File: config.mk
export PLATFORM = asap7
export DESIGN_NAME = ws2812b_rx
export DESIGN_NICKNAME = d
export VERILOG_FILES = /design/src/rtl/ws2812b_pkg.sv /design/src/rtl/ws2812b_rx_sync.sv /design/src/rtl/ws2812b_rx.sv
export SDC_FILE = /design/constraint.sdc
export NUM_CORES = 1
export LEC_CHECK = 0
export BUFFER_PORTS_ARGS = -buffer_cell BUFx2_ASAP7_75t_R
export CELL_PAD_IN_SITES_DETAIL_PLACEMENT = 1
export CELL_PAD_IN_SITES_GLOBAL_PLACEMENT = 1
export CORE_ASPECT_RATIO = 1.2
export CORE_MARGIN = 0.75
export CORE_UTILIZATION = 51
export CORNER = WC
export CTS_BUF_LIST = BUFx8_ASAP7_75t_R
export CTS_CLUSTER_SIZE = 8
export DETAILED_ROUTE_END_ITERATION = 16
export PLACE_DENSITY_LB_ADDON = 0.1
export SLEW_MARGIN = 10
export SYNTH_ARGS = -nofsm -noshare
export SYNTH_HDL_FRONTEND = slang
export SYNTH_SLANG_ARGS = --single-unit
File: constraint.sdc
# times in ps, capacitances in fF
create_clock -name clk -period 550 [get_ports clk]
set_input_delay 165 -clock clk [delete_from_list [all_inputs] [get_ports clk]]
set_output_delay 165 -clock clk [all_outputs]
set_load 2 [all_outputs]
File: src/rtl/ws2812b_pkg.sv
// ws2812b_pkg: types and timing constants shared by the WS2812B receiver and
// transmitter.
//   state_t  - receiver FSM states
//   pixel_t  - one 24-bit pixel word, first bit on the wire in bit 23
//   T0H/T1H/T_BIT/T_RESET_DEFAULT - nominal line timing in clk cycles at 12 MHz
package ws2812b_pkg;

  typedef enum logic [1:0] {
    SYNC = 2'd0,
    IDLE = 2'd1,
    HIGH = 2'd2,
    LOW  = 2'd3
  } state_t;

  typedef logic [23:0] pixel_t;

  localparam int T0H             = 5;
  localparam int T1H             = 10;
  localparam int T_BIT           = 15;
  localparam int T_RESET_DEFAULT = 600;

endpackage

File: src/rtl/ws2812b_rx_sync.sv
// ws2812b_sync: two-flop synchronizer for the asynchronous data line plus a
// registered copy used for edge detection.
//   clk, rst_n - clock, asynchronous active-low reset
//   din        - raw serial line
//   s          - synchronized line
//   rise, fall - single-cycle edge indications on s
module ws2812b_sync (
  input  logic clk,
  input  logic rst_n,
  input  logic din,
  output logic s,
  output logic rise,
  output logic fall
);

  logic meta;
  logic s_prev;

  always_ff @(posedge clk or negedge rst_n) begin
    if (!rst_n) begin
      meta   <= 1'b0;
      s      <= 1'b0;
      s_prev <= 1'b0;
    end else begin
      meta   <= din;
      s      <= meta;
      s_prev <= s;
    end
  end

  assign rise = s & ~s_prev;
  assign fall = ~s & s_prev;

endmodule

File: src/rtl/ws2812b_rx.sv
// ws2812b_rx: WS2812B receive decoder. Measures high-pulse widths on the
// synchronized line, assembles 24-bit pixels MSB first, counts pixels in a
// frame and detects the latch gap.
//   clk, rst_n   - clock, asynchronous active-low reset
//   serial_in    - WS2812B data line (asynchronous)
//   pixel_data   - last decoded pixel, bit 23 received first
//   pixel_valid  - one-cycle strobe qualifying pixel_data / pixel_index
//   pixel_index  - pixel position in the current frame
//   frame_done   - one-cycle strobe on latch gap after at least one bit
//   error        - one-cycle strobe on any protocol violation
//   fwd_out      - daisy-chain pass-through, only with WS2812B_RX_FWD_EN
//
// state | meaning
// SYNC  | waiting for T_RESET low cycles before trusting the line
// IDLE  | frame boundary, waiting for the first rising edge
// HIGH  | measuring a high pulse
// LOW   | between bits, watching for the latch gap
module ws2812b_rx
  import ws2812b_pkg::*;
#(
  parameter int T_BIT_THRESH = 8,
  parameter int T_MIN_HIGH   = 2,
  parameter int T_MAX_HIGH   = 14,
  parameter int T_RESET      = T_RESET_DEFAULT,
  parameter int PIXELS       = 64,
  parameter int IDX_W        = 6
) (
  input  logic             clk,
  input  logic             rst_n,
  input  logic             serial_in,
  output pixel_t           pixel_data,
  output logic             pixel_valid,
  output logic [IDX_W-1:0] pixel_index,
  output logic             frame_done,
  output logic             error
`ifdef WS2812B_RX_FWD_EN
  ,
  output logic             fwd_out
`endif
);

  // hcnt must hold T_MAX_HIGH+1 so an over-long pulse is seen before leaving HIGH
  localparam int HCNT_W = $clog2(T_MAX_HIGH + 2);
  localparam int LCNT_W = $clog2(T_RESET + 1);
  localparam int PCNT_W = $clog2(PIXELS + 1);

  localparam logic [HCNT_W-1:0] HMAX    = HCNT_W'(T_MAX_HIGH);
  localparam logic [HCNT_W-1:0] HMIN    = HCNT_W'(T_MIN_HIGH);
  localparam logic [HCNT_W-1:0] HTHR    = HCNT_W'(T_BIT_THRESH);
  localparam logic [LCNT_W-1:0] LRST_M1 = LCNT_W'(T_RESET - 1);
  localparam logic [PCNT_W-1:0] PIX_MAX = PCNT_W'(PIXELS);

  logic s, rise, fall;

  ws2812b_sync u_sync (
    .clk  (clk),
    .rst_n(rst_n),
    .din  (serial_in),
    .s    (s),
    .rise (rise),
    .fall (fall)
  );

  state_t            state;
  logic [HCNT_W-1:0] hcnt;
  logic [LCNT_W-1:0] lcnt;
  logic [4:0]        bit_cnt;
  logic [PCNT_W-1:0] pixel_cnt;
  pixel_t            shreg;
  logic              full;

  always_ff @(posedge clk or negedge rst_n) begin
    if (!rst_n) begin
      state       <= SYNC;
      hcnt        <= '0;
      lcnt        <= '0;
      bit_cnt     <= '0;
      pixel_cnt   <= '0;
      shreg       <= '0;
      full        <= 1'b0;
      pixel_data  <= '0;
      pixel_valid <= 1'b0;
      pixel_index <= '0;
      frame_done  <= 1'b0;
      error       <= 1'b0;
    end else begin
      pixel_valid <= 1'b0;
      frame_done  <= 1'b0;
      error       <= 1'b0;
      full        <= 1'b0;

      // Pixel completion runs the cycle after the 24th bit shifted in.
      if (full) begin
        bit_cnt <= '0;
        if (pixel_cnt < PIX_MAX) begin
          pixel_data  <= shreg;
          pixel_index <= pixel_cnt[IDX_W-1:0];
          pixel_valid <= 1'b1;
          pixel_cnt   <= pixel_cnt + 1'b1;
        end else begin
          error <= 1'b1;
        end
      end

      // Error assignments below also drop pixel_valid so an error always wins.
      case (state)
        SYNC: begin
          if (s) begin
            lcnt <= '0;
          end else if (lcnt == LRST_M1) begin
            lcnt  <= '0;
            state <= IDLE;
          end else begin
            lcnt <= lcnt + 1'b1;
          end
        end

        IDLE: begin
          bit_cnt   <= '0;
          pixel_cnt <= '0;
          if (rise) begin
            hcnt  <= HCNT_W'(1);
            state <= HIGH;
          end
        end

        HIGH: begin
          if (hcnt > HMAX) begin
            error       <= 1'b1;
            pixel_valid <= 1'b0;
            lcnt        <= '0;
            state       <= SYNC;
          end else if (fall) begin
            if (hcnt < HMIN) begin
              error       <= 1'b1;
              pixel_valid <= 1'b0;
              lcnt        <= '0;
              state       <= SYNC;
            end else begin
              shreg   <= {shreg[22:0], (hcnt >= HTHR)};
              bit_cnt <= bit_cnt + 1'b1;
              full    <= (bit_cnt == 5'd23);
              lcnt    <= LCNT_W'(1);
              state   <= LOW;
            end
          end else begin
            // bounded by the HMAX exit above, so no wrap
            hcnt <= hcnt + 1'b1;
          end
        end

        LOW: begin
          if (rise) begin
            hcnt  <= HCNT_W'(1);
            state <= HIGH;
          end else if (lcnt == LRST_M1) begin
            frame_done <= 1'b1;
            lcnt       <= '0;
            state      <= IDLE;
            if (bit_cnt != '0) begin
              error       <= 1'b1;
              pixel_valid <= 1'b0;
            end
          end else begin
            lcnt <= lcnt + 1'b1;
          end
        end

        default: state <= SYNC;
      endcase
    end
  end

`ifdef WS2812B_RX_FWD_EN
  // Gate opens once pixel 0 of this frame has been strobed, so the next board
  // in the chain sees only the pixels beyond the first.
  logic fwd_gate;

  always_ff @(posedge clk or negedge rst_n) begin
    if (!rst_n) begin
      fwd_gate <= 1'b0;
      fwd_out  <= 1'b0;
    end else begin
      fwd_out <= s & fwd_gate;
      if (frame_done || error || (state == SYNC))
        fwd_gate <= 1'b0;
      else if (pixel_valid && (pixel_index == '0))
        fwd_gate <= 1'b1;
    end
  end
`endif

endmodule

### Word-level counts from Yosys, hierarchy flattened

Index checks and enable logic that the tools add are counted.

* logic and storage cells: 106
* bits in latches: 0
* memories kept: 0
* RAM bits: 0
* bits in registers: 89
* ROM bits: 0
* output and inout port bits: 33

* add/subtract/negate cells: 4
* reductions and logical operators: 13
* equality and inequality tests: 12
* order comparisons: 4
* div/mod/pow operators: 0
* $mul: 0
* shift operators: 0
* bitwise operators: 6
* muxes and demuxes: 52

Operators with widths (count)
* $mux W10: 5
* $pmux W10 S3: 1
* $mux W1: 24
* $mux W7: 3
* $mux W5: 4
* $mux W2: 7
* $mux W4: 3
* $add A10 B1 Y10 const B: 1
* $eq A10 B10 Y1 const B: 1
* $ne A2 B2 Y1 const B: 5
* $pmux W5 S2: 1
* $pmux W2 S4: 1
* $pmux W4 S2: 1
* $reduce_and A4 Y1: 2
* $add A7 B1 Y7 const B: 1
* $lt A7 B7 Y1 const B: 1
* $reduce_and A3 Y1: 2
* $reduce_bool A2 Y1: 3
* $add A5 B1 Y5 const B: 1
* $eq A5 B5 Y1 const B: 1
* $reduce_bool A5 Y1: 1
* $add A4 B1 Y4 const B: 1
* $eq A2 B2 Y1 const B: 2
* $ge A4 B4 Y1 const B: 1
* 12 further kinds: 18

### Logic depth before layout (Yosys ltp)

Gate-level depths: netlist of the first run.

* depth in word-level cells: 7
* gate-level depth with buffers: 8
* gate-level depth less buffers: 5

### Modules after synthesis

From an unflattened synthesis of the first run, not the netlist that was laid out.

* cell total of the unflattened synthesis: 426
* area total of the unflattened synthesis: 65.960 um^2

Modules (own cells, without submodules)
* ws2812b_rx: instances 1, area each 64.356 um^2, seq. area each 32.601 um^2, cells an instance 418
* ws2812b_sync: instances 1, area each 1.604 um^2, seq. area each 1.137 um^2, cells an instance 8

### Worst setup path before layout of the first run

OpenSTA, ideal clock, no wires.

* path type: reg-to-reg
* start: register lcnt[0]
* end: register lcnt[0]
* library setup time: 11.9 ps
* clock period less this slack: 441.6 ps
* data arrival time: 429.7 ps
* cell stages (with the launch flop): 7
* buffers on the path: 1
* slack: 108.4 ps
* cell sequence: DFFASRHQNx1 -> OR3x1 -> OR5x1 -> OA21x2 -> BUFx6f -> AO32x1 -> OA21x2

* longest elaborated chain between the ends: 4
* elaborated cells on any way between the ends: 6

RTL lines
* from (decl): RTL line ws2812b_rx.sv:66 `logic [LCNT_W-1:0] lcnt;`
* from (signal assigned): RTL line ws2812b_rx.sv:114 `lcnt <= lcnt + 1'b1;`
* from (signal assigned): RTL line ws2812b_rx.sv:165 `lcnt <= lcnt + 1'b1;`
* $add A10 B1 Y10 / $eq A10 B10 Y1 (equally long branches)
* $mux W10 (*): RTL line ws2812b_rx.sv:110, ws2812b_rx.sv:156
* $mux W10 (on tied branches): RTL line ws2812b_rx.sv:153, ws2812b_rx.sv:108
* $pmux W10 S3 (*): RTL line ws2812b_rx.sv:106 `case (state)`

Every way passes the cells marked *; elsewhere a longest branch is shown, timed or not. The select of a mux whose other input is x is not followed.
A chain may end at the register's enable or synchronous reset.

### Final worst setup path of the first run

* start: register hcnt[1]
* end: register full

* longest elaborated chain between the ends: 5
* elaborated cells on any way between the ends: 6

RTL lines
* from (decl): RTL line ws2812b_rx.sv:65 `logic [HCNT_W-1:0] hcnt;`
* from (signal assigned): RTL line ws2812b_rx.sv:148 `hcnt <= hcnt + 1'b1;`
* $lt A4 B2 Y1: RTL line ws2812b_rx.sv:134 `if (hcnt < HMIN) begin`
* $mux W1: RTL line ws2812b_rx.sv:134
* $mux W1: RTL line ws2812b_rx.sv:133 `end else if (fall) begin`
* $mux W1 (*): RTL line ws2812b_rx.sv:128 `if (hcnt > HMAX) begin`
* $mux W1 (*): RTL line ws2812b_rx.sv:106
* to (signal assigned): RTL line ws2812b_rx.sv:142 `full <= (bit_cnt == 5'd23);`
* to (decl): RTL line ws2812b_rx.sv:70 `logic full;`

Every way passes the cells marked *; elsewhere a longest branch is shown, timed or not.

==> impl_metrics.toml, run 1 <==
[outcome]
status = "finished, final reports clean"

[place]
gp_congestion = 0.547
dpl.hpwl_um = 742
port_buffers = 35
dpl_cell_area_um2 = 70.8

[floorplanning]
core_region_area_um2 = 120
io_pins = 36
start_util_pct = 52.5
row_count = 44
fp.dieW_um = 11.6
die_h_um = 13.7
die_area_um2 = 159

[synth]
synth.cell_area_um2 = 62.9
ys_seq_area_share_pct = 53.6
yosysTopAreaCell = "DFFASRHQNx1"
ys_seq_elements = 89
yosysWarningCount = 1
synth.avg_cell_area_um2 = 0.152
yosysTopAreaCellShare_pct = 53.6
ys_top_cells_by_area = "DFFASRHQNx1 54%, OA21x2 6.0%, AOI21x1 5.2%"
ys_types = 40
synthCells = 413

[critical_path]
crit_type = "reg2reg"
cp-end-kind = "flop"
crit_path_cell_trace = "OR4x1 -> AND4x1 -> NAND2x2 -> NOR2x1"
cp_max_fo = 25
cp-start-kind = "flop"
timing.critical_path.slowest_stage_cell = "DFFASRHQNx1"
slowest_delay_ps = 125
cp.arrival_ps = 550
ff2ff_path_depth = 4
crit_required_ps = 615

[power]
power_mw = 0.194
power_density_nw_per_um2 = 2660
power_leakage_nw = 801
ir_drop_mv = 1.79

[routing]
ant_nets = 0
drt_iter0_markers = 161
via_per_inst = 6.64
first_pass_iters = 2
drt-total-wl_mm = 1.07
wire_per_inst_um = 1.72
dr_total_vias = 4144
drc = 0

[clock_tree]
htreeDepth = 3
cts_tree = "done"
cts.path.max_buffers = 2
cts_resized = 0
numCtsBuffers = 9
clk_latency_ps = 78
cts_root_buf = "BUFx8"
cts.sinks = 89
postCtsSetupBuffers = 0
clkSlewWorstSetupHoldPaths_ps = 26
hold_buffers = 0

[layout]
multi_input_area_um2 = 24.6
final_cell_area_um2 = 72.8
regArea_um2 = 33.7
layout_common_cells = "89 x DFFASRHQNx1, 89 x TIEHIx1, 58 x INVx1"
num-fill-cells = 883
insertedDiodeCount = 0
syn_to_final_growth_pct = 15.7
num-nets-final = 534
post_route_cells_drive_above_1_share_pct = 23.3

[flow_run]
max_cap_viol_count = 0

[sta]
final-hold-violation-count = 0
fin_crit_ps = 486
slew_violations = 0
fin_skew_ps = 5.54
fin_crit_sh_pct = 88.3
slew-limit-headroom_pct = 35.2
tns_ps = 0
finalSetupViolCount = 0
rsz0062_at_grt = "false"
max_freq_mhz = 2060
worstMarginPinSlew_ps = 207

[grt]
grt_max_degree = 51
use_m3_pct = 18.2
grt_pass1_wl_mm = 1.82
use_m2_pct = 19.8
m4_usage_pct = 2.21
grt_use_total_pct = 8.79
gr-total-overflow = 0
grt_pass1_vias = 3932
busiest_layer = "M2"

[worst_hold_path]
hold_class = "reg2reg"
min_path_cells = 1
-- flip-flops by register name, indices dropped and copies added (netlist names) --
signal,cells
lcnt,10
pixel_valid,1
pixel_cnt,7
full,1
bit_cnt,5
frame_done,1
u_sync.s_prev,1
u_sync.s,1
pixel_index,6
hcnt,4
shreg,24
error,1
u_sync.meta,1
pixel_data,24
state,2
-- worst paths after layout --
check,from,to,slack [ps]
worst max-delay path,hcnt[1],full,64
worst min-delay path,u_sync.meta,u_sync.s,65
worst max register to register,hcnt[1],full,64
worst min register to register,u_sync.meta,u_sync.s,65
max in group asynchronous,rst_n,pixel_data[4],297
min in group asynchronous,rst_n,pixel_data[21],118
-- kinds of logic (layout without fill, tap and decap cells) --
kind of cell / after synthesis / after routing / synth area share, %
other: 1 / 89 / 0.0695
buffers and inverters: 82 / 117 / 7.18
AOI/OAI and AO/OA: 110 / 110 / 19.2
and+or+nand+nor: 127 / 127 / 18.9
xor gates and xnor gates: 4 / 4 / 1.02
DFF: 89 / 89 / 53.6
-- synthesized netlist by cell type, drive strengths merged --
cell and n:
AND5 4, NAND2 37, NAND3 2, NOR3 1
OAI22 3, AND4 7, XOR2 3, XNOR2 1
NOR2 5, AO32 5, AO22 1, OR4 4
AO21 19, OA22 2, AOI21 28, AOI22 1
OR5 4, INV 58, DFFASRHQN 89, OAI21 9
OA21 37, AOI211 1, AO221 3, AND2 8
BUF 24, TIEHI 1, AND3 35, OA211 1
OR2 7, OR3 13
-- area by class of cell --
class | instances | area share (%)
Clock inverter | 7 | 0.641
Sequential cell | 89 | 46.3
Timing Repair Buffer | 43 | 4.59
Multi-Input combinational cell | 241 | 33.8
Clock buffer | 9 | 2.16
Tap cell | 88 | 3.52
Inverter | 58 | 3.56
Tie cell | 89 | 5.35
-- per-layer routing --
layer  wire (um)  up-vias
M1             -     1538
M2           419     2413
M3           561      163
M4            64       30
M5            26        0
M6             0        0
M7             0        -
-- critical path: cells and delay by family (launching register included) --
kind,cells,cell delay [ps]
simple gates,4,345
flops,1,125
-- power breakdown --
part	leakage [nW]	switching (mW)	internal, mW	total, mW
combinational	603	0.00786	0.00211	0.0106
clock	36.1	0.0521	0.0470	0.0991
sequential	162	0.000942	0.0832	0.0843
-- stage by stage --
stage                     setup WS, ps  hold WS, ps  std cells  util (%)
after floorplan                    108         67.2        501         -
after global placement            75.9         68.1        608      59.0
after detailed placement          67.3         70.2        608      59.0
after CTS                         64.6         66.9        624      60.7
after global routing              50.1         68.7        624      60.7
final                             64.5         65.2        624      60.7
No activity file was read; power rests on OpenSTA's default activity.
==> run 2: changes to the inputs <==
--- a/config.mk
+++ b/config.mk
@@ -5,6 +5,7 @@
 export SDC_FILE = /design/constraint.sdc
 export NUM_CORES = 1
 export LEC_CHECK = 0
+export ABC_AREA = 1
 export BUFFER_PORTS_ARGS = -buffer_cell BUFx2_ASAP7_75t_R
 export CELL_PAD_IN_SITES_DETAIL_PLACEMENT = 1
 export CELL_PAD_IN_SITES_GLOBAL_PLACEMENT = 1
==> run 2 against run 1 <==
Sequential cell count is the same. Sequential share of layout area is 3.2 points lower. First-iteration DRC count down 24%. Maximum frequency up 7.0%. Hold slack better by 7.1 ps. Cell count up 11%. Synthesized cell count up 15%. Routed wire length up 10%. Register-to-register slack better by 32 ps. Via count grew 5.4%.
==> impl_metrics.toml, run 2 <==
[outcome]
status = "finished, final reports clean"

[sta]
max_freq_mhz = 2200
finalSetupViolCount = 0
slew-limit-headroom_pct = 46.4
fin_crit_sh_pct = 82.5
fin_skew_ps = 5.11
final-hold-violation-count = 0
tns_ps = 0
worstMarginPinSlew_ps = 172
rsz0062_at_grt = "false"
fin_crit_ps = 454
slew_violations = 0

[floorplanning]
core_region_area_um2 = 131
start_util_pct = 52.1
fp.dieW_um = 12.0
row_count = 46
io_pins = 36
die_area_um2 = 171
die_h_um = 14.2

[critical_path]
cp-start-kind = "flop"
crit_type = "reg2reg"
crit_required_ps = 594
cp_max_fo = 10
cp-end-kind = "flop"
cp_common_cell = "NAND2x2"
critPathLaunch = "hcnt[0]"
cp.arrival_ps = 498
crit_path_cell_trace = "INVx3 -> AND4x2 -> NOR2x2 -> NAND2x2 -> NAND2x2 -> INVx3 -> NAND2x2 -> OAI21x1"
r2r_start = "hcnt[0]"
slowest_delay_ps = 122
timing.critical_path.slowest_stage_cell = "DFFASRHQNx1"

[layout]
reg_top3 = "pixel_data: 24 flops, shreg: 24 flops, lcnt: 10 flops"
num-fill-cells = 957
syn_to_final_growth_pct = 14.9
insertedDiodeCount = 0
layout_common_cells = "89 x DFFASRHQNx1, 89 x TIEHIx1, 72 x AO21x1"
num-nets-final = 603
post_route_cells_drive_above_1_share_pct = 18.2

[synth]
synth_most_common_cell = "DFFASRHQNx1"
synth.cell_area_um2 = 68.1
ys_top_cells_by_area = "DFFASRHQNx1 50%, AO21x1 9.3%, NOR2x1 6.4%"
ys_seq_area_share_pct = 49.6
ys_seq_elements = 89
synthCells = 475
synth.avg_cell_area_um2 = 0.143
synth_flop_cell = "DFFASRHQNx1"
yosysTopAreaCellShare_pct = 49.6
synth-async-reset-ratio_pct = 100
ys_types = 31
yosys-top-cells-count = "89 x DFFASRHQNx1, 72 x AO21x1, 63 x INVx1, 50 x NOR2x1, 41 x NAND2x1"
yosysTopAreaCell = "DFFASRHQNx1"
yosysWarningCount = 1

[grt]
grt_use_total_pct = 8.93
grt_max_degree = 45
gr-total-overflow = 0
grt_pass1_wl_mm = 2.00
grt_pass1_vias = 4405

[clock_tree]
cts_root_buf = "BUFx8"
numCtsBuffers = 9
postCtsSetupBuffers = 0
clk_latency_ps = 78
clkSlewWorstSetupHoldPaths_ps = 25
hold_buffers = 0
cts.sinks = 89
cts.path.max_buffers = 2
cts_tree = "done"
htreeDepth = 3
cts_resized = 0

[routing]
wl_m2_um = 416
routed-wl-m3_um = 668
wire_per_inst_um = 1.70
drc = 0
route.top_layer_used = "M5"
via_per_inst = 6.28
drt_iter0_markers = 123
drt-total-wl_mm = 1.18
ant_nets = 0
first_pass_iters = 2
dr_wl_m4_um = 73
dr_total_vias = 4368

[flow_run]
max_cap_viol_count = 0

[power]
ir_drop_mv = 1.45
power_leakage_nw = 834
power_density_nw_per_um2 = 2480
power_mw = 0.194

[place]
port_buffers = 35
gp_congestion = 0.545
dpl.hpwl_um = 876

[worst_hold_path]
hold_class = "reg2reg"
min_from = "u_sync.meta"
[run 2: path summary, 6_finish.rpt]
check | depth (start not counted) | slack (ps) | end
setup / recovery | 8 | 96 | lcnt[9]
hold / removal | 1 | 72 | u_sync.s
setup reg to reg | 8 | 96 | lcnt[9]
hold reg to reg | 1 | 72 | u_sync.s
max in group asynchronous | 2 | 289 | bit_cnt[4]
min in group asynchronous | 1 | 114 | pixel_data[15]
[run 2: critical path: cells and delay by family, from the launching register on]
| family | cells | cell delay (ps) |
|---|---|---|
| AOI/OAI and AO/OA | 1 | 31 |
| buffers and inverters | 2 | 50 |
| DFF | 1 | 122 |
| and+or+nand+nor | 5 | 214 |
[run 2: final cells by class]
| cell class | instances | area [um2] | share of cell area [%] |
|---|---|---|---|
| Multi-Input combinational cell | 293 | 29.1 | 37.2 |
| Tie cell | 89 | 3.89 | 4.97 |
| Clock buffer | 9 | 1.57 | 2.01 |
| Timing Repair Buffer | 45 | 3.48 | 4.45 |
| Tap cell | 92 | 2.68 | 3.43 |
| Clock inverter | 5 | 0.408 | 0.522 |
| Sequential cell | 89 | 33.7 | 43.1 |
| Inverter | 73 | 3.38 | 4.32 |
[run 2: cell families (layout without fill, tap and decap cells)]
logic type             after synthesis  count (layout)  synth area share (%)
XOR/XNOR                             5               5                  1.18
flip-flops                          89              89                  49.6
AO/OA/AOI/OAI                      114             114                  16.5
AND/OR/NAND/NOR                    174             174                  25.1
buffers and inverters               92             132                  7.64
other                                1              89                0.0642
[run 2: routing by layer]
layer,global-route usage (%),vias up
M1,-,1670
M2,17.9,2493
M3,20.9,172
M4,2.01,33
M5,2.28,0
M6,0,0
M7,0,-
[run 2: stage by stage]
stage          cells  hold WS, ps  instance area, um2  setup WS, ps  utilization [%]
2_1_floorplan    563         67.2                71.9           123                -
3_3_place_gp     681         70.9                76.3           107             58.3
3_5_place_dp     681         73.3                76.3          95.8             58.3
4_1_cts          695         73.4                78.3          95.1             59.8
5_1_grt          695         74.6                78.3          78.3             59.8
6_report         695         72.4                78.3          96.0             59.8
[run 2: report_power, final]
group	switching (mW)	internal, mW	leakage (nW)
Sequential	0.000620	0.0833	162
Clock	0.0519	0.0469	36.1
Combinational	0.00869	0.00211	636
==> run 3: changes to the inputs <==
--- a/config.mk
+++ b/config.mk
@@ -5,7 +5,7 @@
 export SDC_FILE = /design/constraint.sdc
 export NUM_CORES = 1
 export LEC_CHECK = 0
-export ABC_AREA = 1
+export ABC_AREA = 0
 export BUFFER_PORTS_ARGS = -buffer_cell BUFx2_ASAP7_75t_R
 export CELL_PAD_IN_SITES_DETAIL_PLACEMENT = 1
 export CELL_PAD_IN_SITES_GLOBAL_PLACEMENT = 1
==> constraint.sdc (replaced) <==
# times in ps, capacitances in fF
create_clock -name clk -period 430 [get_ports clk]
set_input_delay 129 -clock clk [delete_from_list [all_inputs] [get_ports clk]]
set_output_delay 129 -clock clk [all_outputs]
set_load 2 [all_outputs]
==> run 3 against run 2 <==
Cell count down 5.8%. Cell area fell by 3.4%. Global-route usage rose by 0.17 points. Hold slack worse by 23 ps. Via count down 4.9%. Combinational power up 34%. Sequential cell count did not move.
==> impl_metrics.toml, run 3 (same netlist as run 1, synthesis figures left out) <==
[sta]
fin_crit_sh_pct = 98.6
final-hold-violation-count = 0
slew_violations = 0
max_freq_mhz = 2360
fin_skew_ps = 5.74
setup_slack_ps = 6.03
slew-limit-headroom_pct = 51.5
worstMarginPinSlew_ps = 155
finalSetupViolCount = 0
rsz0062_at_grt = "true"
fin_crit_ps = 424
whs_ps = 49.2

[power]
ir_drop_mv = 1.80
power_density_nw_per_um2 = 3430
power_leakage_nw = 869

[grt]
grt_pass1_vias = 4090
grt_pass1_wl_mm = 1.87
gr-total-overflow = 0
grt_max_degree = 45
grt_use_total_pct = 9.09

[layout]
reg_top3 = "pixel_data: 24 flops, shreg: 24 flops, lcnt: 10 flops"
post_route_cells_drive_above_1_share_pct = 27.7
syn_to_final_growth_pct = 20.2
num-nets-final = 565
insertedDiodeCount = 0
layout_common_cells = "89 x DFFASRHQNx1, 89 x TIEHIx1, 64 x BUFx2"

[critical_path]
r2r_start = "lcnt[0]"
cp.arrival_ps = 466
cp-end-kind = "flop"
crit_type = "reg2reg"
crit_required_ps = 472
cp_max_fo = 3
cp-start-kind = "flop"
critPathLaunch = "lcnt[0]"

[routing]
drt-total-wl_mm = 1.12
ant_nets = 0
drt_iter0_markers = 90
first_pass_iters = 2
via_per_inst = 6.34
wire_per_inst_um = 1.71
dr_total_vias = 4155
drc = 0

[floorplanning]
fp.dieW_um = 11.6
row_count = 44
start_util_pct = 52.5
die_area_um2 = 159
core_region_area_um2 = 120
io_pins = 36
die_h_um = 13.7

[worst_hold_path]
min_from = "serial_in"
hold_class = "in2reg"

[place]
gp_congestion = 0.531
dpl.hpwl_um = 823
port_buffers = 35
pre_cts_ws_ps = 10.3

[clock_tree]
cts.sinks = 89
htreeDepth = 3
cts_tree = "done"
cts.path.max_buffers = 2
numCtsBuffers = 9
clk_latency_ps = 78
cts_root_buf = "BUFx8"
clkSlewWorstSetupHoldPaths_ps = 27

[flow_run]
max_cap_viol_count = 0

[outcome]
status = "finished, final reports clean"
-- run 3: cell count changes in the layout (fill, tap and decap cells not counted), moves of 24 or more --
cell	before	now
AO21x1	72	19
AND3x1	11	35
OA21x2	6	37
BUFx2	40	64
AOI21x1	3	28
NOR2x1	50	5
-- run 3: worst paths after layout --
check	cells after the start	slack [ps]	end
setup / recovery	6	6	error
hold / removal	1	49	u_sync.meta
hold reg to reg	1	68	u_sync.s
max in group asynchronous	2	227	pixel_data[9]
min in group asynchronous	1	73	u_sync.meta
setup reg to reg	6	6	error
-- run 3: critical path, stage by stage, from the launching register on --
cell and delay (ps):
DFFASRHQNx1 102, OR3x1 59, OR5x1 69, BUFx2 38, OR3x1 57, OA21x2 49, OAI21x1 15
-- run 3: cell type report --
cell class,count,area [um2]
tap,88,2.57
tie,89,3.89
clock inverter,5,0.365
fill,885,44.3
multi-input combinational,241,24.6
clock buffer,11,1.92
timing repair buffer,74,5.90
inverter,58,2.60
sequential,89,33.7
-- run 3: routing by layer --
| metal | vias up | track usage (%) | routed length [um] |
|---|---|---|---|
| M7 | - | 0 | 0 |
| M6 | 0 | 0 | 0 |
| M5 | 0 | 2.52 | 23 |
| M4 | 28 | 2.24 | 65 |
| M3 | 149 | 20.6 | 632 |
| M2 | 2378 | 18.7 | 403 |
| M1 | 1600 | - | - |
-- run 3: what timing repair did --
item	in CTS	in global routing
setup endpoints to repair	0	15
hold buffers	0	0
gates resized for setup	0	1
setup buffers	0	3
-- run 3: through the flow --
stage	setup TNS [ps]	total power, mW	cell area [um2]	util (%)	std cells
after CTS	0	0.260	75.4	62.8	652
after detailed placement	0	0.125	73.1	60.9	636
after floorplan	-71.8	0.119	66.8	-	501
after global routing	-2.79	0.268	75.6	63.0	655
final	0	0.260	75.6	63.0	655
after global placement	0	0.124	73.1	60.9	636
-- run 3: power by group --
group | leakage, nW | total (mW) | switching (mW) | internal (mW)
Sequential | 162 | 0.107 | 0.000659 | 0.106
Clock | 41.6 | 0.137 | 0.0656 | 0.0714
Combinational | 666 | 0.0153 | 0.0109 | 0.00372
